### config.mk
export PLATFORM = asap7
export DESIGN_NAME = fsm_lock_serial_param
export DESIGN_NICKNAME = d
export VERILOG_FILES = /design/src/rtl/fsm_lock_serial_param.sv
export SDC_FILE = /design/constraint.sdc
export NUM_CORES = 1
export LEC_CHECK = 0
export BUFFER_PORTS_ARGS = -buffer_cell BUFx2_ASAP7_75t_R
export CAP_MARGIN = 20
export CORE_ASPECT_RATIO = 1.5
export CORE_MARGIN = 1
export CORE_UTILIZATION = 53
export CORNER = TC
export DETAILED_ROUTE_END_ITERATION = 7
export PLACE_DENSITY = 0.87
export SLEW_MARGIN = 25
export SYNTH_ARGS = -nofsm -noshare
export SYNTH_HDL_FRONTEND = slang
export SYNTH_SLANG_ARGS = --single-unit
export TNS_END_PERCENT = 30
### constraint.sdc
# times in ps, capacitances in fF
create_clock -name CLK -period 250 [get_ports CLK]
set_clock_uncertainty 5 [all_clocks]
set_input_delay 62.5 -clock CLK [delete_from_list [all_inputs] [get_ports CLK]]
set_output_delay 62.5 -clock CLK [all_outputs]
set_load 5 [all_outputs]
### src/rtl/fsm_lock_serial_param.sv
// Serial combination lock with configurable code length, reprogrammable code,
// failed-attempt lockout with a timed alarm, and a timed unlock window.
// Code bits arrive MSB first, one per IN_VALID strobe.
module fsm_lock_serial_param #(
    parameter int unsigned          CODE_LEN       = 4,
    parameter logic [CODE_LEN-1:0]  CODE_DEFAULT   = 4'b1011,
    parameter int unsigned          MAX_TRIES      = 3,
    parameter int unsigned          OPEN_CYCLES    = 8,
    parameter int unsigned          LOCKOUT_CYCLES = 16
) (
    input  logic CLK,
    input  logic R,
    input  logic IN,
    input  logic IN_VALID,
    input  logic CLEAR,
    input  logic PROG,
    output logic Unlock,
    output logic Alarm,
    output logic Err,
    output logic Prog_done
);

    localparam int unsigned TMR_MAX = (OPEN_CYCLES > LOCKOUT_CYCLES) ? OPEN_CYCLES : LOCKOUT_CYCLES;
    localparam int unsigned TMR_W   = $clog2(TMR_MAX) + 1;
    localparam int unsigned FAIL_W  = $clog2(MAX_TRIES + 1);
    localparam int unsigned CNT_W   = $clog2(CODE_LEN + 1);

    typedef enum logic [1:0] {
        ST_ENTRY    = 2'd0,
        ST_UNLOCKED = 2'd1,
        ST_LOCKOUT  = 2'd2
    } state_t;

    state_t                state_r, state_nxt_s;
    logic [CNT_W-1:0]      cnt_r, cnt_nxt_s;
    // Only the earlier CODE_LEN-1 bits need storing; the final bit is taken live.
    logic [CODE_LEN-2:0]   shift_r, shift_nxt_s;
    logic [FAIL_W-1:0]     fail_r, fail_nxt_s;
    logic [CODE_LEN-1:0]   code_r, code_nxt_s;
    logic [TMR_W-1:0]      tmr_r, tmr_nxt_s;
    logic                  err_ev_s, store_ev_s;
    logic                  unlock_nxt_s, alarm_nxt_s, err_nxt_s, prog_done_nxt_s;

    logic [CODE_LEN-1:0]   word_s;
    logic                  last_bit_s;
    logic                  prog_ok_s;
    logic                  tmr_last_s;

    assign word_s     = {shift_r, IN};
    assign last_bit_s = (cnt_r == CNT_W'(CODE_LEN - 1));
    assign prog_ok_s  = PROG & ~CLEAR;
    assign tmr_last_s = (tmr_r == TMR_W'(1));

    // State and datapath registers, plus registered outputs.
    always_ff @(posedge CLK or negedge R) begin
        if (!R) begin
            state_r   <= ST_ENTRY;
            cnt_r     <= {CNT_W{1'b0}};
            shift_r   <= {(CODE_LEN-1){1'b0}};
            fail_r    <= {FAIL_W{1'b0}};
            code_r    <= CODE_DEFAULT;
            tmr_r     <= {TMR_W{1'b0}};
            Unlock    <= 1'b0;
            Alarm     <= 1'b0;
            Err       <= 1'b0;
            Prog_done <= 1'b0;
        end else begin
            state_r   <= state_nxt_s;
            cnt_r     <= cnt_nxt_s;
            shift_r   <= shift_nxt_s;
            fail_r    <= fail_nxt_s;
            code_r    <= code_nxt_s;
            tmr_r     <= tmr_nxt_s;
            Unlock    <= unlock_nxt_s;
            Alarm     <= alarm_nxt_s;
            Err       <= err_nxt_s;
            Prog_done <= prog_done_nxt_s;
        end
    end

    // Next-state and datapath update: attempt checking, programming and timers.
    always_comb begin
        state_nxt_s = state_r;
        cnt_nxt_s   = cnt_r;
        shift_nxt_s = shift_r;
        fail_nxt_s  = fail_r;
        code_nxt_s  = code_r;
        tmr_nxt_s   = tmr_r;
        err_ev_s    = 1'b0;
        store_ev_s  = 1'b0;
        case (state_r)
            ST_ENTRY: begin
                if (CLEAR) begin
                    cnt_nxt_s   = {CNT_W{1'b0}};
                    shift_nxt_s = {(CODE_LEN-1){1'b0}};
                end else if (IN_VALID && last_bit_s) begin
                    cnt_nxt_s   = {CNT_W{1'b0}};
                    shift_nxt_s = {(CODE_LEN-1){1'b0}};
                    if (word_s == code_r) begin
                        state_nxt_s = ST_UNLOCKED;
                        fail_nxt_s  = {FAIL_W{1'b0}};
                        tmr_nxt_s   = TMR_W'(OPEN_CYCLES);
                    end else begin
                        err_ev_s   = 1'b1;
                        fail_nxt_s = fail_r + FAIL_W'(1);
                        if (fail_r == FAIL_W'(MAX_TRIES - 1)) begin
                            state_nxt_s = ST_LOCKOUT;
                            tmr_nxt_s   = TMR_W'(LOCKOUT_CYCLES);
                        end else begin
                            state_nxt_s = ST_ENTRY;
                        end
                    end
                end else if (IN_VALID) begin
                    cnt_nxt_s   = cnt_r + CNT_W'(1);
                    shift_nxt_s = word_s[CODE_LEN-2:0];
                end else begin
                    cnt_nxt_s = cnt_r;
                end
            end
            ST_UNLOCKED: begin
                // A completed program word beats a simultaneous timer expiry.
                if (prog_ok_s && IN_VALID && last_bit_s) begin
                    code_nxt_s  = word_s;
                    store_ev_s  = 1'b1;
                    tmr_nxt_s   = TMR_W'(OPEN_CYCLES);
                    cnt_nxt_s   = {CNT_W{1'b0}};
                    shift_nxt_s = {(CODE_LEN-1){1'b0}};
                end else if (tmr_last_s) begin
                    state_nxt_s = ST_ENTRY;
                    tmr_nxt_s   = {TMR_W{1'b0}};
                    cnt_nxt_s   = {CNT_W{1'b0}};
                    shift_nxt_s = {(CODE_LEN-1){1'b0}};
                end else begin
                    tmr_nxt_s = tmr_r - TMR_W'(1);
                    if (!prog_ok_s) begin
                        cnt_nxt_s   = {CNT_W{1'b0}};
                        shift_nxt_s = {(CODE_LEN-1){1'b0}};
                    end else if (IN_VALID) begin
                        cnt_nxt_s   = cnt_r + CNT_W'(1);
                        shift_nxt_s = word_s[CODE_LEN-2:0];
                    end else begin
                        cnt_nxt_s = cnt_r;
                    end
                end
            end
            ST_LOCKOUT: begin
                if (tmr_last_s) begin
                    state_nxt_s = ST_ENTRY;
                    tmr_nxt_s   = {TMR_W{1'b0}};
                    fail_nxt_s  = {FAIL_W{1'b0}};
                    cnt_nxt_s   = {CNT_W{1'b0}};
                    shift_nxt_s = {(CODE_LEN-1){1'b0}};
                end else begin
                    tmr_nxt_s = tmr_r - TMR_W'(1);
                end
            end
            default: begin
                state_nxt_s = ST_ENTRY;
                cnt_nxt_s   = {CNT_W{1'b0}};
                shift_nxt_s = {(CODE_LEN-1){1'b0}};
                fail_nxt_s  = {FAIL_W{1'b0}};
                tmr_nxt_s   = {TMR_W{1'b0}};
            end
        endcase
    end

    // Output decode from the upcoming state and this cycle's events.
    always_comb begin
        unlock_nxt_s    = (state_nxt_s == ST_UNLOCKED);
        alarm_nxt_s     = (state_nxt_s == ST_LOCKOUT);
        err_nxt_s       = err_ev_s;
        prog_done_nxt_s = store_ev_s;
    end

endmodule

### asap7_excerpts/config.mk
# Some lines of asap7/config.mk
# A value set with ?= is a default, which the design's own settings replace.
export DONT_USE_CELLS          = *x1p*_ASAP7* *xp*_ASAP7*
export DONT_USE_CELLS          += SDF* ICG*
export MIN_ROUTING_LAYER       ?= M2
export MIN_CLK_ROUTING_LAYER   ?= M4
export MAX_ROUTING_LAYER       ?= M7
### asap7_excerpts/tech.lef
# Some lines of asap7/lef/asap7_tech_1x_201209.lef
LAYER M2
  TYPE ROUTING ;
  DIRECTION HORIZONTAL ;
  WIDTH 0.018 ;
  PITCH 0.045 0.036 ;
END M2
LAYER M3
  TYPE ROUTING ;
  DIRECTION VERTICAL ;
  PITCH 0.036 ;
  WIDTH 0.018 ;
END M3
LAYER M4
  TYPE ROUTING ;
  DIRECTION HORIZONTAL ;
  PITCH 0.048 ;
  WIDTH 0.024 ;
END M4
LAYER M5
  TYPE ROUTING ;
  DIRECTION VERTICAL ;
  PITCH 0.048 ;
  WIDTH 0.024 ;
END M5
LAYER M6
  TYPE ROUTING ;
  DIRECTION HORIZONTAL ;
  PITCH 0.064 ;
  WIDTH 0.032 ;
END M6
LAYER M7
  TYPE ROUTING ;
  DIRECTION VERTICAL ;
  PITCH 0.064 ;
  WIDTH 0.032 ;
  TYPE ROUTING ;
  DIRECTION VERTICAL ;
END M7
# Some lines of asap7/lef/asap7sc7p5t_28_R_1x_220121a.lef
SITE asap7sc7p5t
  CLASS CORE ;
  SIZE 0.054 BY 0.270 ;
END asap7sc7p5t
### asap7_excerpts/setRC.tcl
# Some lines of asap7/setRC.tcl
# kohm/um and fF/um, for estimates until the routed wires are extracted.
set_layer_rc -layer M2 -resistance 4.62311E-02 -capacitance 1.84542E-01
set_layer_rc -layer M3 -resistance 3.63251E-02 -capacitance 1.53955E-01
set_layer_rc -layer M4 -resistance 2.03083E-02 -capacitance 1.89434E-01
set_layer_rc -layer M5 -resistance 1.93005E-02 -capacitance 1.71593E-01
set_layer_rc -layer M6 -resistance 1.18619E-02 -capacitance 1.76146E-01
set_layer_rc -layer M7 -resistance 1.25311E-02 -capacitance 1.47030E-01
set_wire_rc -signal -resistance 3.23151E-02 -capacitance 1.73323E-01
set_wire_rc -clock -resistance 5.13971E-02 -capacitance 1.44549E-01
### asap7_excerpts/cells.lib
/* An excerpt, not the whole library; the values are those that the flow read. Cells: for some kinds
   of gate, the type with the most instances after synthesis of run 1. Some cells of the worst setup
   path after layout of run 1 are included. Some of that path's arcs have their delay table, in
   full. Where several tables fit an arc's edges, the slowest sets its delay; tables that set no
   delay on this path are left out. Further tables are examples, with their first few index points
   only. Units and nominal conditions, the same in each file, are given once. Everything else is
   left out. */
/* asap7/lib/NLDM/asap7sc7p5t_AO_RVT_TT_nldm_211120.lib.gz */
library (asap7sc7p5t_AO_RVT_TT_nldm_211120) {
  delay_model : table_lookup;
  capacitive_load_unit (1,ff);
  leakage_power_unit : "1pW";
  time_unit : "1ps";
  voltage_unit : "1V";
  nom_temperature : 25;
  nom_voltage : 0.7;
  operating_conditions (PVT_0P7V_25C) {
    process : 1;
    temperature : 25;
    voltage : 0.7;
  }
  lu_table_template (delay_template_7x7_x1) {
    variable_1 : input_net_transition;
    variable_2 : total_output_net_capacitance;
  }
  power_lut_template (power_template_7x7_x1) {
    variable_1 : input_transition_time;
    variable_2 : total_output_net_capacitance;
  }
  cell (AO21x1_ASAP7_75t_R) {
    area : 0.08748;
    leakage_power () {
      value : 121.333;
    }
    pin (Y) {
      direction : output;
      function : "(A1 * A2) + (B)";
      max_capacitance : 46.08;
      internal_power () {
        related_pin : "B";
        when : "(!A1 * !A2)";
        rise_power (power_template_7x7_x1) {
          index_1 ("5, 10, 20");
          index_2 ("0.72, 1.44");
          values ( \
            "0.101072, 0.105126", \
            "0.096912, 0.100737", \
            "0.092836, 0.0960597" \
          );
        }
      }
    }
    pin (A1) {
      direction : input;
      capacitance : 0.556025;
      rise_capacitance : 0.556025;
      fall_capacitance : 0.547479;
    }
    pin (A2) {
      direction : input;
      capacitance : 0.57002;
      rise_capacitance : 0.57002;
      fall_capacitance : 0.56961;
    }
    pin (B) {
      direction : input;
      capacitance : 0.570737;
      rise_capacitance : 0.56451;
      fall_capacitance : 0.570737;
    }
  }
  cell (AOI22x1_ASAP7_75t_R) {
    area : 0.1458;
    pin (Y) {
      direction : output;
      function : "(!A1 * !B1) + (!A1 * !B2) + (!A2 * !B1) + (!A2 * !B2)";
      max_capacitance : 46.08;
      timing () {
        related_pin : "B1";
        timing_sense : negative_unate;
        timing_type : combinational;
        when : "(!A1 * A2 * B2)";
        cell_rise (delay_template_7x7_x1) {
          index_1 ("5, 10, 20, 40, 80, 160, 320");
          index_2 ("0.72, 1.44, 2.88, 5.76, 11.52, 23.04, 46.08");
          values ( \
            "12.5369, 15.367, 20.9742, 32.1341, 54.4161, 98.921, 187.872", \
            "13.9653, 16.807, 22.4304, 33.6163, 55.8895, 100.389, 189.344", \
            "16.6124, 19.5234, 25.144, 36.3666, 58.6701, 103.122, 192.072", \
            "20.7776, 24.1448, 30.409, 41.6455, 64.0026, 108.611, 197.509", \
            "26.5023, 30.847, 38.2892, 51.5829, 74.8938, 119.463, 208.368", \
            "34.5226, 40.1649, 49.9238, 66.4103, 93.8982, 141.114, 230.361", \
            "46.2066, 53.2686, 66.1141, 87.4171, 121.917, 178.42, 273.676" \
          );
        }
      }
    }
    pin (A1) {
      direction : input;
      capacitance : 1.07125;
      rise_capacitance : 1.07125;
      fall_capacitance : 1.05369;
    }
    pin (A2) {
      direction : input;
      capacitance : 1.20547;
      rise_capacitance : 1.20541;
      fall_capacitance : 1.20547;
    }
    pin (B1) {
      direction : input;
      capacitance : 0.977455;
      rise_capacitance : 0.977455;
      fall_capacitance : 0.976512;
    }
    pin (B2) {
      direction : input;
      capacitance : 1.12135;
      rise_capacitance : 1.10734;
      fall_capacitance : 1.12135;
    }
  }
}
/* asap7/lib/NLDM/asap7sc7p5t_INVBUF_RVT_TT_nldm_220122.lib.gz */
library (asap7sc7p5t_INVBUF_RVT_TT_nldm_211120) {
  cell (INVx1_ASAP7_75t_R) {
    area : 0.04374;
    leakage_power () {
      value : 51.1588;
    }
    pin (Y) {
      direction : output;
      function : "!A";
      max_capacitance : 46.08;
    }
    pin (A) {
      direction : input;
      capacitance : 0.619928;
      rise_capacitance : 0.619928;
      fall_capacitance : 0.619647;
    }
  }
}
/* asap7/lib/NLDM/asap7sc7p5t_SEQ_RVT_TT_nldm_220123.lib */
library (asap7sc7p5t_SEQ_RVT_TT_nldm_220123) {
  lu_table_template (delay_template_7x7) {
    variable_1 : input_net_transition;
    variable_2 : total_output_net_capacitance;
  }
  power_lut_template (passive_power_template_7x1) {
    variable_1 : input_transition_time;
  }
  cell (DFFASRHQNx1_ASAP7_75t_R) {
    area : 0.37908;
    leakage_power () {
      value : 288.555;
    }
    pin (QN) {
      direction : output;
      function : "IQN";
      max_capacitance : 46.08;
      timing () {
        related_pin : "CLK";
        timing_sense : non_unate;
        timing_type : rising_edge;
        cell_fall (delay_template_7x7) {
          index_1 ("5, 10, 20, 40, 80, 160, 320");
          index_2 ("0.72, 1.44, 2.88, 5.76, 11.52, 23.04, 46.08");
          values ( \
            "52.3163, 58.133, 67.2161, 80.6453, 102.26, 141.037, 216.121", \
            "54.0278, 59.8579, 68.9454, 82.3745, 103.994, 142.767, 217.848", \
            "57.3852, 63.2169, 72.3062, 85.7377, 107.359, 146.133, 221.215", \
            "63.0432, 68.8819, 77.9739, 91.4094, 113.046, 151.79, 226.828", \
            "71.2421, 77.1001, 86.1947, 99.6339, 121.274, 160.028, 235.072", \
            "82.509, 88.3227, 97.4044, 110.844, 132.466, 171.227, 246.26", \
            "97.6352, 103.419, 112.47, 125.896, 147.549, 186.348, 261.403" \
          );
        }
      }
    }
    pin (CLK) {
      direction : input;
      capacitance : 0.462899;
      rise_capacitance : 0.462899;
      fall_capacitance : 0.461096;
      internal_power () {
        when : "(!D * !RESETN * !SETN * !QN)";
        rise_power (passive_power_template_7x1) {
          index_1 ("5, 10");
          values ( \
            "0.267014, 0.264108" \
          );
        }
      }
    }
    pin (D) {
      direction : input;
      capacitance : 0.561679;
      rise_capacitance : 0.561679;
      fall_capacitance : 0.558755;
    }
    pin (RESETN) {
      direction : input;
      capacitance : 0.73979;
      rise_capacitance : 0.73979;
      fall_capacitance : 0.737324;
    }
    pin (SETN) {
      direction : input;
      capacitance : 1.07945;
      rise_capacitance : 1.07724;
      fall_capacitance : 1.07945;
    }
    ff (IQN,IQNN) {
      clear : "!SETN";
      clocked_on : "CLK";
      next_state : "!D";
      preset : "!RESETN";
    }
  }
}
## Word level (Yosys, flattened, before mapping)

Cells that the tools add are included.

| storage, ports and cells | value |
|---|---|
| bits in registers | 23 |
| output and inout port bits | 4 |
| logic and storage cells | 75 |

| operators by class | value |
|---|---|
| $add $sub $neg | 3 |
| equality and inequality tests | 12 |
| muxes and demuxes | 40 |
| bitwise logic cells | 3 |
| reductions and logical operators | 7 |

Operator list:

| operator | number |
|---|---|
| 3-bit two-way mux | 13 |
| 5-bit two-way mux | 6 |
| 2-bit two-way mux | 10 |
| 3-bit one-hot mux with 3 select lines | 2 |
| 5-bit one-hot mux with 3 select lines | 1 |
| 2-bit one-hot mux with 3 select lines | 2 |
| 2-bit == test, second input constant | 3 |
| 1-bit two-way mux | 6 |
| 2-bit != test, second input constant | 3 |
| 5-bit by 1-bit == test with 1-bit output, second input constant | 1 |
| 5-bit by 1-bit subtractor with 5-bit output, second input constant | 1 |
| 2-bit by 1-bit == test with 1-bit output, second input constant | 2 |
| 4-bit == test | 1 |
| 4-bit AND reduction | 1 |
| 3-bit by 1-bit adder with 3-bit output, second input constant | 1 |
| 3-bit by 2-bit == test with 1-bit output, second input constant | 1 |
| 1-bit logical AND | 3 |
| 3-bit != test, second input constant | 1 |
| 3-bit AND reduction | 1 |
| 2-bit by 1-bit adder with 2-bit output, second input constant | 1 |
| 2-bit logical NOT | 1 |
| 1-bit inverter | 2 |
| 2-bit AND reduction | 1 |
| 1-bit bitwise AND | 1 |

## Logic depth before layout (Yosys ltp)

Gate-level depths: netlist of run 1.

| depth | value |
|---|---|
| word-level depth | 7 |
| gate-level depth with buffers | 6 |

## Worst setup path after synthesis of run 1

Ideal clock, no wire load.

| timing | value |
|---|---|
| kind | reg-to-reg |
| start point | register cnt_r[0] |
| end point | register fail_r[1] |
| arrival | 240.1 ps |
| required time | 225.9 ps |
| slack | -14.2 ps |
| cell stages (with the launch flop) | 7 |
| clock period less this slack | 264.2 ps |
| path through | DFFASRHQNx1 > INVx1 > AND5x1 > AND3x1 > BUFx3 > AND2x2 > OA31x2 |

| on the way | value |
|---|---|
| word-level cells in the longest chain between the ends | 4 |

RTL lines:

| element | RTL line | RTL |
|---|---|---|
| start: declaration | 35 | `logic [CNT_W-1:0] cnt_r, cnt_nxt_s;` |
| start signal: assignment | 58 | `cnt_r <= {CNT_W{1'b0}};` |
| start signal: assignment | 69 | `cnt_r <= cnt_nxt_s;` |
| 3-bit by 2-bit == test with 1-bit output | 50 | `assign last_bit_s = (cnt_r == CNT_W'(CODE_LEN - 1));` |
| 1-bit logical AND | 96 | `end else if (IN_VALID && last_bit_s) begin` |
| 2-bit != test (no line) | - |  |
| 4-bit AND reduction (no line) | - |  |
| end signal: assignment | 60 | `fail_r <= {FAIL_W{1'b0}};` |
| end signal: assignment | 71 | `fail_r <= fail_nxt_s;` |
| end: declaration | 38 | `logic [FAIL_W-1:0] fail_r, fail_nxt_s;` |

Every way passes these cells.
A chain may end at the register's enable or synchronous reset.

## Worst setup path after layout of run 1

| timing | value |
|---|---|
| start point | register shift_r[0] |
| end point | register tmr_r[4] |

| on the way | value |
|---|---|
| word-level cells in the longest chain between the ends | 5 |

RTL lines:

| element | RTL line | RTL |
|---|---|---|
| start: declaration | 37 | `logic [CODE_LEN-2:0] shift_r, shift_nxt_s;` |
| start signal: assignment | 59 | `shift_r <= {(CODE_LEN-1){1'b0}};` |
| start signal: assignment | 70 | `shift_r <= shift_nxt_s;` |
| 4-bit == test * | 99 | `if (word_s == code_r) begin` |
| 5-bit two-way mux | 99 |  |
| 5-bit two-way mux | 96 |  |
| 5-bit two-way mux | 93 | `if (CLEAR) begin` |
| 5-bit one-hot mux with 3 select lines | 91 | `case (state_r)` |
| end signal: assignment | 62 | `tmr_r <= {TMR_W{1'b0}};` |
| end signal: assignment | 73 | `tmr_r <= tmr_nxt_s;` |
| end: declaration | 40 | `logic [TMR_W-1:0] tmr_r, tmr_nxt_s;` |

Every way passes the cells marked *; elsewhere a longest branch is shown, timed or not. The select of a mux whose other input is x is not followed.

## The excerpt's cells in the synthesized netlist of run 1

Instances and area:

| cell | number | total area (µm²) |
|---|---|---|
| INVx1 | 22 | 0.962 |
| DFFASRHQNx1 | 21 | 7.961 |
| AO21x1 | 13 | 1.137 |
| AOI22x1 | 1 | 0.146 |
| types not in the excerpt (25) | 64 | 6.969 |
| all cells | 121 | 17.175 |

## Worst setup path after layout of run 1, arc by arc

With extracted wires. A load is pins plus wire; the timer also models wire resistance, so a delay can differ from the table's value at that load.

| start of the path | value |
|---|---|
| kind | reg-to-reg |
| clock arrival at the launching flip-flop | 46.9 ps |

Arcs:

| cell | arc | edge in and out | input wire delay (ps) | input transition (ps) | fanout | output load (fF) | cell delay (ps) |
|---|---|---|---|---|---|---|---|
| DFFASRHQNx1 | CLK to QN | rise to fall | 0.0 | 34.3 | 2 | 1.81 | 69.5 |
| XOR2x2 | A to Y | fall to fall | 0.2 | 30.9 | 1 | 0.81 | 32.7 |
| OR4x1 | D to Y | fall to fall | 0.1 | 9.8 | 2 | 1.38 | 41.3 |
| AO32x1 | B1 to Y | fall to fall | 0.1 | 18.8 | 5 | 3.21 | 42.3 |
| AO21x1 | B to Y | fall to fall | 0.2 | 29.0 | 1 | 1.28 | 28.9 |
| AOI22x1 | B1 to Y | fall to rise | 0.1 | 13.9 | 1 | 0.74 | 15.1 |

| at the end point | value |
|---|---|
| arrival | 277.4 ps |
| required time | 274.2 ps |
| slack | -3.3 ps |

==> results of run 1 <==
==> critical path, cell delays in order, from the launching register on <==
cell and delay [ps]:
DFFASRHQNx1_ASAP7_75t_R 69, XOR2x2_ASAP7_75t_R 33, OR4x1_ASAP7_75t_R 41, AO32x1_ASAP7_75t_R 42, AO21x1_ASAP7_75t_R 29, AOI22x1_ASAP7_75t_R 15
==> per-layer routing <==
metal,up-vias,routed length (um),part of all wire
M7,-,0,0
M2,740,110,0.32
M6,0,0,0
M1,504,-,-
M5,0,8,0.023
M3,91,201,0.58
M4,10,29,0.083
==> layout by cell type, fill, tap and decap left out, types with 2 or more instances in the layout <==
cell type,instances
OAI21x1_ASAP7_75t_R,4
BUFx2_ASAP7_75t_R,11
INVx1_ASAP7_75t_R,20
INVx2_ASAP7_75t_R,4
OR4x1_ASAP7_75t_R,2
OR5x1_ASAP7_75t_R,2
DFFASRHQNx1_ASAP7_75t_R,21
OA211x2_ASAP7_75t_R,4
TIEHIx1_ASAP7_75t_R,21
BUFx3_ASAP7_75t_R,24
OA21x2_ASAP7_75t_R,8
BUFx6f_ASAP7_75t_R,3
AND3x1_ASAP7_75t_R,5
AO22x1_ASAP7_75t_R,4
AND2x2_ASAP7_75t_R,2
AO32x1_ASAP7_75t_R,2
NOR2x1_ASAP7_75t_R,2
AND4x1_ASAP7_75t_R,2
NAND2x1_ASAP7_75t_R,6
AO21x1_ASAP7_75t_R,13
XOR2x2_ASAP7_75t_R,4
==> final timing paths <==
| kind | from | to | depth (start not counted) |
|---|---|---|---|
| min in group CLK | IN | shift_r[0]$_DFFE_PN0P_ | 2 |
| max in group asynchronous | R | code_r[0]$_DFFE_PN1P_ | 1 |
| min | R | Err$_DFF_PN0_ | 1 |
| max | shift_r[0]$_DFFE_PN0P_ | tmr_r[4]$_DFFE_PN0P_ | 5 |
| min reg2reg | tmr_r[4]$_DFFE_PN0P_ | tmr_r[4]$_DFFE_PN0P_ | 2 |
| max reg2reg | shift_r[0]$_DFFE_PN0P_ | tmr_r[4]$_DFFE_PN0P_ | 5 |
==> registers in the layout (all words and copies together) (netlist names) <==
| name | cells |
|---|---|
| tmr_r | 5 |
| code_r | 4 |
| cnt_r | 3 |
| shift_r | 3 |
| fail_r | 2 |
| Err | 1 |
| Prog_done | 1 |
| Unlock | 1 |
| state_r | 1 |
==> logic make-up (layout without fill, tap and decap cells) <==
family | Yosys count | after routing
AOI/OAI and AO/OA | 40 | 40
xor gates and xnor gates | 5 | 5
buffers and inverters | 28 | 63
DFF | 21 | 21
other | 1 | 21
and+or+nand+nor | 26 | 26
==> final cells by class <==
type / instances / area share
clock buffer: 4 / 0.0127
inverter: 24 / 0.0481
multi-input combinational: 71 / 0.353
sequential: 21 / 0.346
tap: 50 / 0.0633
tie: 21 / 0.0399
timing repair buffer: 35 / 0.137
==> power groups by stage <==
| stage | Sequential [uW] | Combinational, uW | Clock, uW |
|---|---|---|---|
| after global placement | 103 | 104 | 0 |
| after CTS | 101 | 112 | 45.8 |
| after global routing | 103 | 120 | 48.8 |
| after detailed placement | 104 | 106 | 0 |
| final | 102 | 117 | 46.0 |
| after floorplan | 107 | 68.8 | 0 |
==> through the flow <==
step	power, uW	util
finish	264	0.743
global route	272	0.743
CTS	260	0.734
detailed placement	210	0.694
global placement	208	0.694
floorplan	176	-
==> repair_timing <==
action,in CTS,in global routing
endpoints found under the setup margin,10,13
pin swaps,4,7
resized for setup,6,3
setup buffers,6,2
hold buffers,0,0
cloned,0,0
==> impl_results.html, run 1 <==
<table>
<tr><th>Metric</th><th>Value</th></tr>
<tr><th colspan="2">Run status</th></tr>
<tr><td>Status</td><td>finished with violations</td></tr>
<tr><td>Violations in the final reports</td><td>setup timing</td></tr>
<tr><th colspan="2">Pwr</th></tr>
<tr><td>Switching power as a share of total power</td><td>0.374</td></tr>
<tr><td>Power per standard cell area</td><td>11500 nW/um^2</td></tr>
<tr><td>Net Sw Power</td><td>98.8 uW</td></tr>
<tr><td>Relative contribution of combinational cells to total power</td><td>0.441</td></tr>
<tr><td>Peak supply drop</td><td>0.00517 V</td></tr>
<tr><td>Relative contribution of sequential cells to total power</td><td>0.385</td></tr>
<tr><td>Cell Int Power</td><td>165 uW</td></tr>
<tr><td>Share of power burned in the clock network</td><td>0.174</td></tr>
<tr><td>Leak</td><td>0.0188 uW</td></tr>
<tr><th colspan="2">STA</th></tr>
<tr><td>Maximum operating frequency</td><td>3.95 GHz</td></tr>
<tr><td>Share of the clock period used by the worst path after layout</td><td>1.01</td></tr>
<tr><td>Rel. slew slack</td><td>0.696</td></tr>
<tr><td>Unrepaired setup endpoints after global routing</td><td>true</td></tr>
<tr><td>Number of endpoints with negative hold slack in the final report</td><td>0</td></tr>
<tr><td>Final slew viol count</td><td>0</td></tr>
<tr><td>Tightest Pin Transition</td><td>97.4 ps</td></tr>
<tr><td>Post-Route Setup TNS</td><td>-4.95 ps</td></tr>
<tr><td>Fin crit period</td><td>between 200 and 300 ps</td></tr>
<tr><td>Final setup violation count</td><td>4</td></tr>
<tr><td>Hold Worst Slack</td><td>15.2 ps</td></tr>
<tr><td>Min setup slack post-route</td><td>-3.26 ps</td></tr>
<tr><th colspan="2">CTS</th></tr>
<tr><td>Clock tree root driver cell</td><td>BUFx2_ASAP7_75t_R</td></tr>
<tr><td>Number of levels the H-tree was split into</td><td>1</td></tr>
<tr><td>Number of buffers on the longest clock path</td><td>2</td></tr>
<tr><td>Clk slew on worst S/H paths</td><td>approximately 36 ps</td></tr>
<tr><td>Sink count of the clock tree</td><td>21</td></tr>
<tr><td>Clock tree from TritonCTS</td><td>built</td></tr>
<tr><td>Number of buffers added by the clock tree synthesis step</td><td>3</td></tr>
<tr><td>Insertion delay to the later sink of the worst-skew pair</td><td>~48 ps</td></tr>
<tr><th colspan="2">Die</th></tr>
<tr><td>Initial standard-cell utilization of the core</td><td>0.554</td></tr>
<tr><td>Area of the core</td><td>31.0 um^2</td></tr>
<tr><td>Number of top-level pins</td><td>10</td></tr>
<tr><td>Chip Height</td><td>8.97 um</td></tr>
<tr><td>Die footprint</td><td>a little under 60 um^2</td></tr>
<tr><td>Width of the chip</td><td>6.65 um</td></tr>
<tr><td>Row cnt</td><td>25</td></tr>
<tr><th colspan="2">Setup path</th></tr>
<tr><td>Critical setup path kind</td><td>reg2reg</td></tr>
<tr><td>Element type at the critical path end</td><td>flip-flop</td></tr>
<tr><td>CP required</td><td>around 270 ps</td></tr>
<tr><td>Largest fanout on the critical path</td><td>5</td></tr>
<tr><td>Setup slack of the worst register-to-register path</td><td>-3 ps</td></tr>
<tr><td>Data arrival time of the critical path</td><td>approximately 280 ps</td></tr>
<tr><td>Kind of launch point of the worst setup path</td><td>flip-flop</td></tr>
<tr><th colspan="2">Drt</th></tr>
<tr><td>Number of DRC markers after the initial detailed-route iteration</td><td>15</td></tr>
<tr><td>Number of antenna-violating nets in the routed design</td><td>0</td></tr>
<tr><td>First-pass iteration count of the detailed router</td><td>2</td></tr>
<tr><td>Number of vias per cell after detailed routing</td><td>about 6</td></tr>
<tr><td>Routed WL per cell</td><td>1.54 um</td></tr>
<tr><td>Count of unresolved DRC violations after routing</td><td>0</td></tr>
<tr><td>Via count</td><td>around 1300</td></tr>
<tr><td>Wirelength, routed</td><td>349 um</td></tr>
<tr><th colspan="2">Synth</th></tr>
<tr><td>Netlist area before placement</td><td>17.2 um^2</td></tr>
<tr><td>Area fraction in compound gates after synthesis</td><td>0.264</td></tr>
<tr><td>Unique masters post-synth</td><td>29</td></tr>
<tr><td>Avg Synthesized Cell Area</td><td>0.142 um^2</td></tr>
<tr><td>Area share of and/or/nand/nor cells after synthesis</td><td>0.141</td></tr>
<tr><td>Syn. warnings</td><td>1</td></tr>
<tr><td>Cell types occupying the most area after synthesis</td><td>DFFASRHQNx1_ASAP7_75t_R 46%, AO21x1_ASAP7_75t_R 6.6%, INVx1_ASAP7_75t_R 5.6%</td></tr>
<tr><td>Dominant combinational cell family by area after synthesis</td><td>compound AO/OA/AOI/OAI gates</td></tr>
<tr><td>Sequential cell area fraction in the yosys report</td><td>0.463</td></tr>
<tr><td>Cell with the most instances after synthesis</td><td>INVx1_ASAP7_75t_R</td></tr>
<tr><td>Number of synthesized register bits</td><td>21</td></tr>
<tr><td>Post-synthesis cell type with the largest combined area</td><td>DFFASRHQNx1_ASAP7_75t_R</td></tr>
<tr><td>Area share of xor/xnor cells in the synthesized design</td><td>0.0475</td></tr>
<tr><td>Number of standard cells after synthesis</td><td>121</td></tr>
<tr><td>Commonest register cell after synthesis</td><td>DFFASRHQNx1_ASAP7_75t_R</td></tr>
<tr><td>Post-synthesis adder-cell area fraction</td><td>0</td></tr>
<tr><td>Area share of the largest cell type after synthesis</td><td>0.463</td></tr>
<tr><td>Fraction of registers with async set/reset</td><td>1.00</td></tr>
<tr><td>Top cell types by occurrence after synthesis</td><td>22 x INVx1_ASAP7_75t_R, 21 x DFFASRHQNx1_ASAP7_75t_R, 13 x AO21x1_ASAP7_75t_R</td></tr>
<tr><th colspan="2">Place</th></tr>
<tr><td>Final weighted congestion in routability-driven placement</td><td>0.522</td></tr>
<tr><td>Standard cell area after detailed placement</td><td>21.5 um^2</td></tr>
<tr><td>HPWL reported at the end of detailed placement</td><td>249 um</td></tr>
<tr><td>Dpl cells</td><td>214</td></tr>
<tr><td>Number of buffers added on ports</td><td>9</td></tr>
<tr><td>Worst slack, placed</td><td>-13.8 ps</td></tr>
<tr><th colspan="2">Global route</th></tr>
<tr><td>Aggregate global routing overflow</td><td>0</td></tr>
<tr><td>Total track usage</td><td>0.0737</td></tr>
<tr><td>Number of global-route vias before repair</td><td>1247</td></tr>
<tr><td>Pin count of the biggest net entering global routing</td><td>22</td></tr>
<tr><td>Grt peak-use layer</td><td>M3</td></tr>
<tr><td>Global routing M3 resource utilization</td><td>0.172</td></tr>
<tr><td>Wire length of the first global-routing pass</td><td>555 um</td></tr>
<tr><td>Routing usage on M2</td><td>0.143</td></tr>
<tr><td>GR Layer Usage M4</td><td>0.0160</td></tr>
<tr><th colspan="2">Finish</th></tr>
<tr><td>Number of nets in the finished design</td><td>around 180</td></tr>
<tr><td>Filler cell count in the final layout</td><td>159</td></tr>
<tr><td>Area taken by multi-input logic gates</td><td>8.12 um^2</td></tr>
<tr><td>Area growth syn-to-layout</td><td>34.0%</td></tr>
<tr><td>Post-route cell area</td><td>23.0 um^2</td></tr>
<tr><td>Number of antenna diodes</td><td>0</td></tr>
<tr><td>Register area</td><td>around 8 um^2</td></tr>
<tr><td>Fraction of final layout cells sized beyond drive strength 1</td><td>0.386</td></tr>
<tr><td>Count of non-filler cells in the finished layout</td><td>226</td></tr>
<tr><th colspan="2">Min path</th></tr>
<tr><td>Hold WC Path Type</td><td>in2async</td></tr>
<tr><th colspan="2">Job</th></tr>
<tr><td>Number of maximum-capacitance constraint violations</td><td>0</td></tr>
</table>
Power figures use the tool's default switching activity.
==> run 2, diff against run 1 <==
SETUP_SLACK_MARGIN = 30.0   (was not set)
==> run 2 against run 1 <==
Compared with the run above: the flow still finishes with violations (setup timing); sequential share of layout area fell by 1.9 points; utilization increased by 4.3 points; setup slack worse by 7.5 ps; die area did not move; clock power is 30% higher; final cell count up 4.4%; fmax decreased by 2.9%; sequential power about the same; critical path type unchanged; highest routed layer unchanged.
==> impl_results.html, run 2 (synthesized netlist as in run 1, its figures left out) <==
<table>
<tr><th>Metric</th><th>Value</th></tr>
<tr><th colspan="2">Job</th></tr>
<tr><td>Number of maximum-capacitance constraint violations</td><td>0 (unchanged)</td></tr>
<tr><th colspan="2">Global route</th></tr>
<tr><td>Number of global-route vias before repair</td><td>1352 (was 1247)</td></tr>
<tr><td>Wire length of the first global-routing pass</td><td>601 um (was 555 um)</td></tr>
<tr><td>Total track usage</td><td>0.0824 (was 0.0737)</td></tr>
<tr><td>Pin count of the biggest net entering global routing</td><td>22 (unchanged)</td></tr>
<tr><td>Aggregate global routing overflow</td><td>0 (unchanged)</td></tr>
<tr><th colspan="2">Place</th></tr>
<tr><td>HPWL reported at the end of detailed placement</td><td>253 um (was 249 um)</td></tr>
<tr><td>Number of buffers added on ports</td><td>9 (unchanged)</td></tr>
<tr><td>Standard cell area after detailed placement</td><td>22.1 um^2 (was 21.5 um^2)</td></tr>
<tr><td>Final weighted congestion in routability-driven placement</td><td>0.513 (was 0.522)</td></tr>
<tr><th colspan="2">Run status</th></tr>
<tr><td>Violations in the final reports</td><td>setup timing (unchanged)</td></tr>
<tr><td>Status</td><td>finished with violations (unchanged)</td></tr>
<tr><th colspan="2">Die</th></tr>
<tr><td>Width of the chip</td><td>6.65 um (unchanged)</td></tr>
<tr><td>Area of the core</td><td>31.0 um^2 (unchanged)</td></tr>
<tr><td>Chip Height</td><td>8.97 um (unchanged)</td></tr>
<tr><td>Number of top-level pins</td><td>10 (unchanged)</td></tr>
<tr><td>Die footprint</td><td>59.6 um^2 (unchanged)</td></tr>
<tr><td>Row cnt</td><td>25 (unchanged)</td></tr>
<tr><td>Initial standard-cell utilization of the core</td><td>0.554 (unchanged)</td></tr>
<tr><th colspan="2">STA</th></tr>
<tr><td>Post-Route Setup TNS</td><td>-27.0 ps (was -4.95 ps)</td></tr>
<tr><td>Number of endpoints with negative hold slack in the final report</td><td>0 (unchanged)</td></tr>
<tr><td>Fin crit period</td><td>261 ps (was 253 ps)</td></tr>
<tr><td>Final setup violation count</td><td>5 (was 4)</td></tr>
<tr><td>Min setup slack post-route</td><td>-10.8 ps (was -3.26 ps)</td></tr>
<tr><td>Final slew viol count</td><td>0 (unchanged)</td></tr>
<tr><td>Tightest Pin Transition</td><td>94.7 ps (was 97.4 ps)</td></tr>
<tr><td>Unrepaired setup endpoints after global routing</td><td>true (unchanged)</td></tr>
<tr><td>Rel. slew slack</td><td>0.704 (was 0.696)</td></tr>
<tr><td>Share of the clock period used by the worst path after layout</td><td>1.04 (was 1.01)</td></tr>
<tr><td>Maximum operating frequency</td><td>3.83 GHz (was 3.95 GHz)</td></tr>
<tr><td>Hold Worst Slack</td><td>15.0 ps (was 15.2 ps)</td></tr>
<tr><th colspan="2">Finish</th></tr>
<tr><td>Area growth syn-to-layout</td><td>41.9% (was 34.0%)</td></tr>
<tr><td>Most frequent standard cell in the layout excluding fill and tap cells</td><td>BUFx3_ASAP7_75t_R (unchanged)</td></tr>
<tr><td>Most flop-heavy register</td><td>tmr_r (unchanged)</td></tr>
<tr><td>End-of-flow core utilization</td><td>0.786 (was 0.743)</td></tr>
<tr><td>Most frequent cells in the layout</td><td>33 x BUFx3_ASAP7_75t_R, 21 x DFFASRHQNx1_ASAP7_75t_R, 21 x TIEHIx1_ASAP7_75t_R (was 24 x BUFx3_ASAP7_75t_R, 21 x DFFASRHQNx1_ASAP7_75t_R, 21 x TIEHIx1_ASAP7_75t_R)</td></tr>
<tr><td>Number of antenna diodes</td><td>0 (unchanged)</td></tr>
<tr><td>Max reg flops</td><td>5 (unchanged)</td></tr>
<tr><td>Registers with the most flip-flops</td><td>tmr_r x5, code_r x4 (unchanged)</td></tr>
<tr><td>Fraction of final layout cells sized beyond drive strength 1</td><td>0.425 (was 0.386)</td></tr>
<tr><td>Post-route cell area</td><td>24.4 um^2 (was 23.0 um^2)</td></tr>
<tr><td>Number of nets in the finished design</td><td>193 (was 183)</td></tr>
<tr><th colspan="2">Setup path</th></tr>
<tr><td>Largest fanout on the critical path</td><td>5 (unchanged)</td></tr>
<tr><td>WP buf/inv</td><td>1 (was 0)</td></tr>
<tr><td>Kind of launch point of the worst setup path</td><td>flip-flop (unchanged)</td></tr>
<tr><td>R2R Path Start</td><td>cnt_r[1]$_DFFE_PN0P_ (was shift_r[0]$_DFFE_PN0P_)</td></tr>
<tr><td>CP required</td><td>273 ps (was 274 ps)</td></tr>
<tr><td>Element type at the critical path end</td><td>flip-flop (unchanged)</td></tr>
<tr><td>CP delay by family, top</td><td>compound AO/OA/AOI/OAI gates (unchanged)</td></tr>
<tr><td>Critical path, cell by cell</td><td>BUFx3, OR5x1, AO32x1, AO21x1, AOI22x1 (was XOR2x2, OR4x1, AO32x1, AO21x1, AOI22x1)</td></tr>
<tr><td>Data arrival time of the critical path</td><td>284 ps (was 277 ps)</td></tr>
<tr><td>Max stage delay cell, worst path</td><td>DFFASRHQNx1_ASAP7_75t_R (unchanged)</td></tr>
<tr><td>Critical setup path kind</td><td>reg2reg (unchanged)</td></tr>
<tr><td>Beginning of the critical path</td><td>cnt_r[1]$_DFFE_PN0P_ (was shift_r[0]$_DFFE_PN0P_)</td></tr>
<tr><td>Delay of the slowest critical-path stage</td><td>74 ps (was 69 ps)</td></tr>
<tr><th colspan="2">CTS</th></tr>
<tr><td>Number of buffers on the longest clock path</td><td>2 (unchanged)</td></tr>
<tr><td>Sink count of the clock tree</td><td>21 (unchanged)</td></tr>
<tr><td>Number of levels the H-tree was split into</td><td>1 (unchanged)</td></tr>
<tr><td>Insertion delay to the later sink of the worst-skew pair</td><td>49 ps (was 48 ps)</td></tr>
<tr><td>Clock tree root driver cell</td><td>BUFx2_ASAP7_75t_R (unchanged)</td></tr>
<tr><td>Clock tree from TritonCTS</td><td>built (unchanged)</td></tr>
<tr><td>Clk slew on worst S/H paths</td><td>39 ps (was 36 ps)</td></tr>
<tr><td>Number of buffers added by the clock tree synthesis step</td><td>3 (unchanged)</td></tr>
<tr><th colspan="2">Pwr</th></tr>
<tr><td>Leak</td><td>0.0219 uW (was 0.0188 uW)</td></tr>
<tr><td>Power per standard cell area</td><td>11800 nW/um^2 (was 11500 nW/um^2)</td></tr>
<tr><td>Peak supply drop</td><td>0.00499 V (was 0.00517 V)</td></tr>
<tr><th colspan="2">Drt</th></tr>
<tr><td>Wirelength, routed</td><td>371 um (was 349 um)</td></tr>
<tr><td>Count of unresolved DRC violations after routing</td><td>0 (unchanged)</td></tr>
<tr><td>Number of DRC markers after the initial detailed-route iteration</td><td>23 (was 15)</td></tr>
<tr><td>Routed WL per cell</td><td>1.57 um (was 1.54 um)</td></tr>
<tr><td>Number of vias per cell after detailed routing</td><td>5.86 (was 5.95)</td></tr>
<tr><td>Via count</td><td>1383 (was 1345)</td></tr>
<tr><td>Number of antenna-violating nets in the routed design</td><td>0 (unchanged)</td></tr>
<tr><td>First-pass iteration count of the detailed router</td><td>3 (was 2)</td></tr>
<tr><th colspan="2">Min path</th></tr>
<tr><td>Hold WC Path Type</td><td>in2async (unchanged)</td></tr>
</table>
-- run 2: changes by cell type in the layout (fill, tap and decap cells not counted), sizes merged --
cell	before	now
BUF	39	49
-- run 2: worst register-to-register path, stage by stage (launching register included) --
cell and delay (ps):
DFFASRHQNx1_ASAP7_75t_R 74, BUFx3_ASAP7_75t_R 28, OR5x1_ASAP7_75t_R 43, AO32x1_ASAP7_75t_R 46, AO21x1_ASAP7_75t_R 29, AOI22x1_ASAP7_75t_R 15
-- run 2: layout make-up --
type | count | area (um^2)
Sequential cell | 21 | 7.96
Timing Repair Buffer | 45 | 4.27
Tap cell | 50 | 1.46
Inverter | 24 | 1.15
Fill cell | 124 | 6.62
Multi-Input combinational cell | 71 | 8.18
Clock buffer | 4 | 0.423
Tie cell | 21 | 0.919
-- run 2: timing repair --
| item | 4_1_cts | 5_1_grt |
|---|---|---|
| resized for setup | 16 | 3 |
| setup endpoints to repair | 22 | 25 |
| setup buffers | 13 | 1 |
| pin swaps | 21 | 10 |
| hold buffers | 0 | 0 |
-- run 2: metrics by stage --
stage | total power [uW] | worst slack [ps] | std cells
4_1_cts | 285 | -4.55 | 235
2_1_floorplan | 177 | -11.4 | 141
3_3_place_gp | 211 | -10.5 | 218
6_report | 288 | -10.8 | 236
3_5_place_dp | 213 | -14.0 | 218
5_1_grt | 296 | -13.8 | 236
-- run 2: power breakdown --
| group | switching, uW | internal, uW | leakage, uW |
|---|---|---|---|
| clock | 30.8 | 29.1 | 0.000512 |
| combinational | 60.6 | 65.8 | 0.0181 |
| sequential | 10.9 | 90.6 | 0.00324 |
| total | 102 | 185 | 0.0219 |
-- run 2: final timing paths --
path | end | slack (ps) | cells after the start
worst min register to register | tmr_r[4]$_DFFE_PN0P_ | 69 | 2
worst min-delay path | fail_r[0]$_DFFE_PN0P_ | 15 | 1
worst max register to register | tmr_r[4]$_DFFE_PN0P_ | -11 | 5
worst max-delay path | tmr_r[4]$_DFFE_PN0P_ | -11 | 5
min in group CLK | shift_r[0]$_DFFE_PN0P_ | 29 | 2
max in group asynchronous | code_r[0]$_DFFE_PN1P_ | 174 | 1
-- run 2: routing by layer --
| layer | wire (um) | GRT usage |
|---|---|---|
| M3 | 212 | 0.190 |
| M4 | 31 | 0.0196 |
| M5 | 13 | 0.0313 |
| M2 | 114 | 0.155 |
| M6 | 0 | 0 |
| M7 | 0 | 0 |
==> run 3, diff against run 2 <==
REMOVE_ABC_BUFFERS = 1   (was not set)
==> run 3 against run 2 <==
Compared with the run above: the run still ends with setup timing unresolved; critical path depth unchanged; sequential power about the same; clock power about the same; register-to-register slack better by 4 ps; first-iteration DRC count shrank 65%; clock-buffer cell count unchanged; final cell count is 1.7% lower; combinational power is essentially flat; fmax grew 1.4%.
==> impl_results.html, run 3 (synthesized netlist as in run 1, its figures left out) <==
<table>
<tr><th>Metric</th><th>Value</th></tr>
<tr><th colspan="2">Run status</th></tr>
<tr><td>Status</td><td>finished with violations (unchanged)</td></tr>
<tr><td>Violations in the final reports</td><td>setup timing (unchanged)</td></tr>
<tr><th colspan="2">Finish</th></tr>
<tr><td>Number of nets in the finished design</td><td>189 (was 193)</td></tr>
<tr><td>Registers with the most flip-flops</td><td>tmr_r x5, code_r x4 (unchanged)</td></tr>
<tr><td>End-of-flow core utilization</td><td>0.776 (was 0.786)</td></tr>
<tr><td>Most flop-heavy register</td><td>tmr_r (unchanged)</td></tr>
<tr><td>Fraction of final layout cells sized beyond drive strength 1</td><td>0.407 (was 0.425)</td></tr>
<tr><td>Number of antenna diodes</td><td>0 (unchanged)</td></tr>
<tr><td>Post-route cell area</td><td>24.0 um^2 (was 24.4 um^2)</td></tr>
<tr><td>Max reg flops</td><td>5 (unchanged)</td></tr>
<tr><td>Area growth syn-to-layout</td><td>40.0% (was 41.9%)</td></tr>
<tr><td>Most frequent standard cell in the layout excluding fill and tap cells</td><td>BUFx3_ASAP7_75t_R (unchanged)</td></tr>
<tr><td>Most frequent cells in the layout</td><td>30 x BUFx3_ASAP7_75t_R, 21 x DFFASRHQNx1_ASAP7_75t_R, 21 x TIEHIx1_ASAP7_75t_R, 21 x INVx1_ASAP7_75t_R, 13 x AO21x1_ASAP7_75t_R (was 33 x BUFx3_ASAP7_75t_R, 21 x DFFASRHQNx1_ASAP7_75t_R, 21 x TIEHIx1_ASAP7_75t_R)</td></tr>
<tr><td>Filler cell count in the final layout</td><td>149 (was 124)</td></tr>
<tr><th colspan="2">Drt</th></tr>
<tr><td>Routed WL per cell</td><td>1.49 um (was 1.57 um)</td></tr>
<tr><td>Wirelength, routed</td><td>345 um (was 371 um)</td></tr>
<tr><td>Sum of M3 wire segment lengths after detailed routing</td><td>197 um (was 212 um)</td></tr>
<tr><td>M2 Routed Length</td><td>115 um (was 114 um)</td></tr>
<tr><td>Number of DRC markers after the initial detailed-route iteration</td><td>8 (was 23)</td></tr>
<tr><td>Via count</td><td>1369 (was 1383)</td></tr>
<tr><td>First-pass iteration count of the detailed router</td><td>2 (was 3)</td></tr>
<tr><td>Number of vias per cell after detailed routing</td><td>5.90 (was 5.86)</td></tr>
<tr><td>Count of unresolved DRC violations after routing</td><td>0 (unchanged)</td></tr>
<tr><td>Number of antenna-violating nets in the routed design</td><td>0 (unchanged)</td></tr>
<tr><td>M4 wirelength from detailed routing</td><td>24 um (was 31 um)</td></tr>
<tr><th colspan="2">Setup path</th></tr>
<tr><td>Max stage delay cell, worst path</td><td>DFFASRHQNx1_ASAP7_75t_R (unchanged)</td></tr>
<tr><td>Beginning of the critical path</td><td>code_r[1]$_DFFE_PN1P_ (was cnt_r[1]$_DFFE_PN0P_)</td></tr>
<tr><td>Element type at the critical path end</td><td>flip-flop (unchanged)</td></tr>
<tr><td>R2R Path Start</td><td>code_r[1]$_DFFE_PN1P_ (was cnt_r[1]$_DFFE_PN0P_)</td></tr>
<tr><td>Data arrival time of the critical path</td><td>281 ps (was 284 ps)</td></tr>
<tr><td>Largest fanout on the critical path</td><td>5 (unchanged)</td></tr>
<tr><td>Delay of the slowest critical-path stage</td><td>72 ps (was 74 ps)</td></tr>
<tr><td>CP required</td><td>274 ps (was 273 ps)</td></tr>
<tr><td>Critical setup path kind</td><td>reg2reg (unchanged)</td></tr>
<tr><td>Kind of launch point of the worst setup path</td><td>flip-flop (unchanged)</td></tr>
<tr><td>Critical path, cell by cell</td><td>XOR2x2, OR4x1, AO32x1, AO21x1, AOI22x1 (was BUFx3, OR5x1, AO32x1, AO21x1, AOI22x1)</td></tr>
<tr><th colspan="2">Die</th></tr>
<tr><td>Number of top-level pins</td><td>10 (unchanged)</td></tr>
<tr><td>Width of the chip</td><td>6.65 um (unchanged)</td></tr>
<tr><td>Row cnt</td><td>25 (unchanged)</td></tr>
<tr><td>Area of the core</td><td>31.0 um^2 (unchanged)</td></tr>
<tr><td>Chip Height</td><td>8.97 um (unchanged)</td></tr>
<tr><td>Die footprint</td><td>59.6 um^2 (unchanged)</td></tr>
<tr><td>Initial standard-cell utilization of the core</td><td>0.554 (unchanged)</td></tr>
<tr><th colspan="2">Place</th></tr>
<tr><td>Standard cell area after detailed placement</td><td>21.9 um^2 (was 22.1 um^2)</td></tr>
<tr><td>Number of buffers added on ports</td><td>9 (unchanged)</td></tr>
<tr><td>HPWL reported at the end of detailed placement</td><td>246 um (was 253 um)</td></tr>
<tr><td>Final weighted congestion in routability-driven placement</td><td>0.522 (was 0.513)</td></tr>
<tr><th colspan="2">STA</th></tr>
<tr><td>Fin crit period</td><td>257 ps (was 261 ps)</td></tr>
<tr><td>Final setup violation count</td><td>5 (unchanged)</td></tr>
<tr><td>Number of endpoints with negative hold slack in the final report</td><td>0 (unchanged)</td></tr>
<tr><td>Maximum operating frequency</td><td>3.89 GHz (was 3.83 GHz)</td></tr>
<tr><td>Rel. slew slack</td><td>0.699 (was 0.704)</td></tr>
<tr><td>Min setup slack post-route</td><td>-7.12 ps (was -10.8 ps)</td></tr>
<tr><td>Unrepaired setup endpoints after global routing</td><td>true (unchanged)</td></tr>
<tr><td>Tightest Pin Transition</td><td>96.5 ps (was 94.7 ps)</td></tr>
<tr><td>Post-Route Setup TNS</td><td>-20.7 ps (was -27.0 ps)</td></tr>
<tr><td>Final slew viol count</td><td>0 (unchanged)</td></tr>
<tr><td>Share of the clock period used by the worst path after layout</td><td>1.03 (was 1.04)</td></tr>
<tr><th colspan="2">CTS</th></tr>
<tr><td>Clock tree root driver cell</td><td>BUFx2_ASAP7_75t_R (unchanged)</td></tr>
<tr><td>Clock tree from TritonCTS</td><td>built (unchanged)</td></tr>
<tr><td>Number of buffers added by the clock tree synthesis step</td><td>3 (unchanged)</td></tr>
<tr><td>Clk slew on worst S/H paths</td><td>38 ps (was 39 ps)</td></tr>
<tr><td>Sink count of the clock tree</td><td>21 (unchanged)</td></tr>
<tr><td>Insertion delay to the later sink of the worst-skew pair</td><td>48 ps (was 49 ps)</td></tr>
<tr><td>Number of levels the H-tree was split into</td><td>1 (unchanged)</td></tr>
<tr><td>Number of buffers on the longest clock path</td><td>2 (unchanged)</td></tr>
<tr><th colspan="2">Pwr</th></tr>
<tr><td>Leak</td><td>0.0212 uW (was 0.0219 uW)</td></tr>
<tr><td>Power per standard cell area</td><td>12000 nW/um^2 (was 11800 nW/um^2)</td></tr>
<tr><td>Peak supply drop</td><td>0.00554 V (was 0.00499 V)</td></tr>
<tr><th colspan="2">Global route</th></tr>
<tr><td>Pin count of the biggest net entering global routing</td><td>22 (unchanged)</td></tr>
<tr><td>Aggregate global routing overflow</td><td>0 (unchanged)</td></tr>
<tr><td>Total track usage</td><td>0.0768 (was 0.0824)</td></tr>
<tr><td>Wire length of the first global-routing pass</td><td>578 um (was 601 um)</td></tr>
<tr><td>Number of global-route vias before repair</td><td>1286 (was 1352)</td></tr>
<tr><th colspan="2">Job</th></tr>
<tr><td>Number of maximum-capacitance constraint violations</td><td>0 (unchanged)</td></tr>
<tr><th colspan="2">Min path</th></tr>
<tr><td>Hold WC Path Type</td><td>in2async (unchanged)</td></tr>
</table>
## run 3: power by group
group	switching, uW	total [uW]	internal (uW)
logic	61.2	127	65.7
registers	9.85	100	90.6
clock network	30.9	60.1	29.2
## run 3: final cells by class
| class | instances | area (um^2) | area share |
|---|---|---|---|
| tie | 21 | 0.919 | 0.0382 |
| timing repair buffer | 41 | 3.98 | 0.166 |
| tap | 50 | 1.46 | 0.0606 |
| sequential | 21 | 7.96 | 0.331 |
| clock buffer | 4 | 0.423 | 0.0176 |
| inverter | 24 | 1.12 | 0.0467 |
| multi-input combinational | 71 | 8.18 | 0.340 |
## run 3: metrics by stage
stage                     hold WS, ps  setup WS [ps]  std cells  total power [uW]
final                            16.4          -7.12        232               287
after CTS                        16.5          -5.05        230               285
after floorplan                  30.8          -20.2        137               175
after global placement           68.1          -13.2        219               210
after global routing             15.2          -14.2        232               296
after detailed placement         69.9          -18.9        219               213
## run 3: metal layers
layer | part of all wire | track usage
M2 | 0.33 | 0.154
M3 | 0.57 | 0.174
M4 | 0.070 | 0.0167
M5 | 0.020 | 0.0249
M6 | 0 | 0
M7 | 0 | 0
## run 3: worst paths after layout
| kind | endpoint | slack [ps] | depth (start not counted) |
|---|---|---|---|
| max | tmr_r[4]$_DFFE_PN0P_ | -7 | 5 |
| min | Err$_DFF_PN0_ | 16 | 1 |
| max reg2reg | tmr_r[4]$_DFFE_PN0P_ | -7 | 5 |
| min reg2reg | tmr_r[3]$_DFFE_PN0P_ | 69 | 2 |
| max in group asynchronous | code_r[0]$_DFFE_PN1P_ | 172 | 1 |
| min in group CLK | code_r[0]$_DFFE_PN1P_ | 45 | 3 |
## run 3: what timing repair did
item | CTS | global route
setup buffers | 7 | 2
hold endpoints to repair | 0 | 0
gates resized for setup | 20 | 2
pin swaps | 28 | 11
setup endpoints to repair | 23 | 25
hold buffers | 0 | 0
## run 3: critical path: cells and delay by family (launching register included)
kind	cells	cell delay (ps)
compound gates	3	87
simple gates	1	42
xor+xnor	1	32
flops	1	72
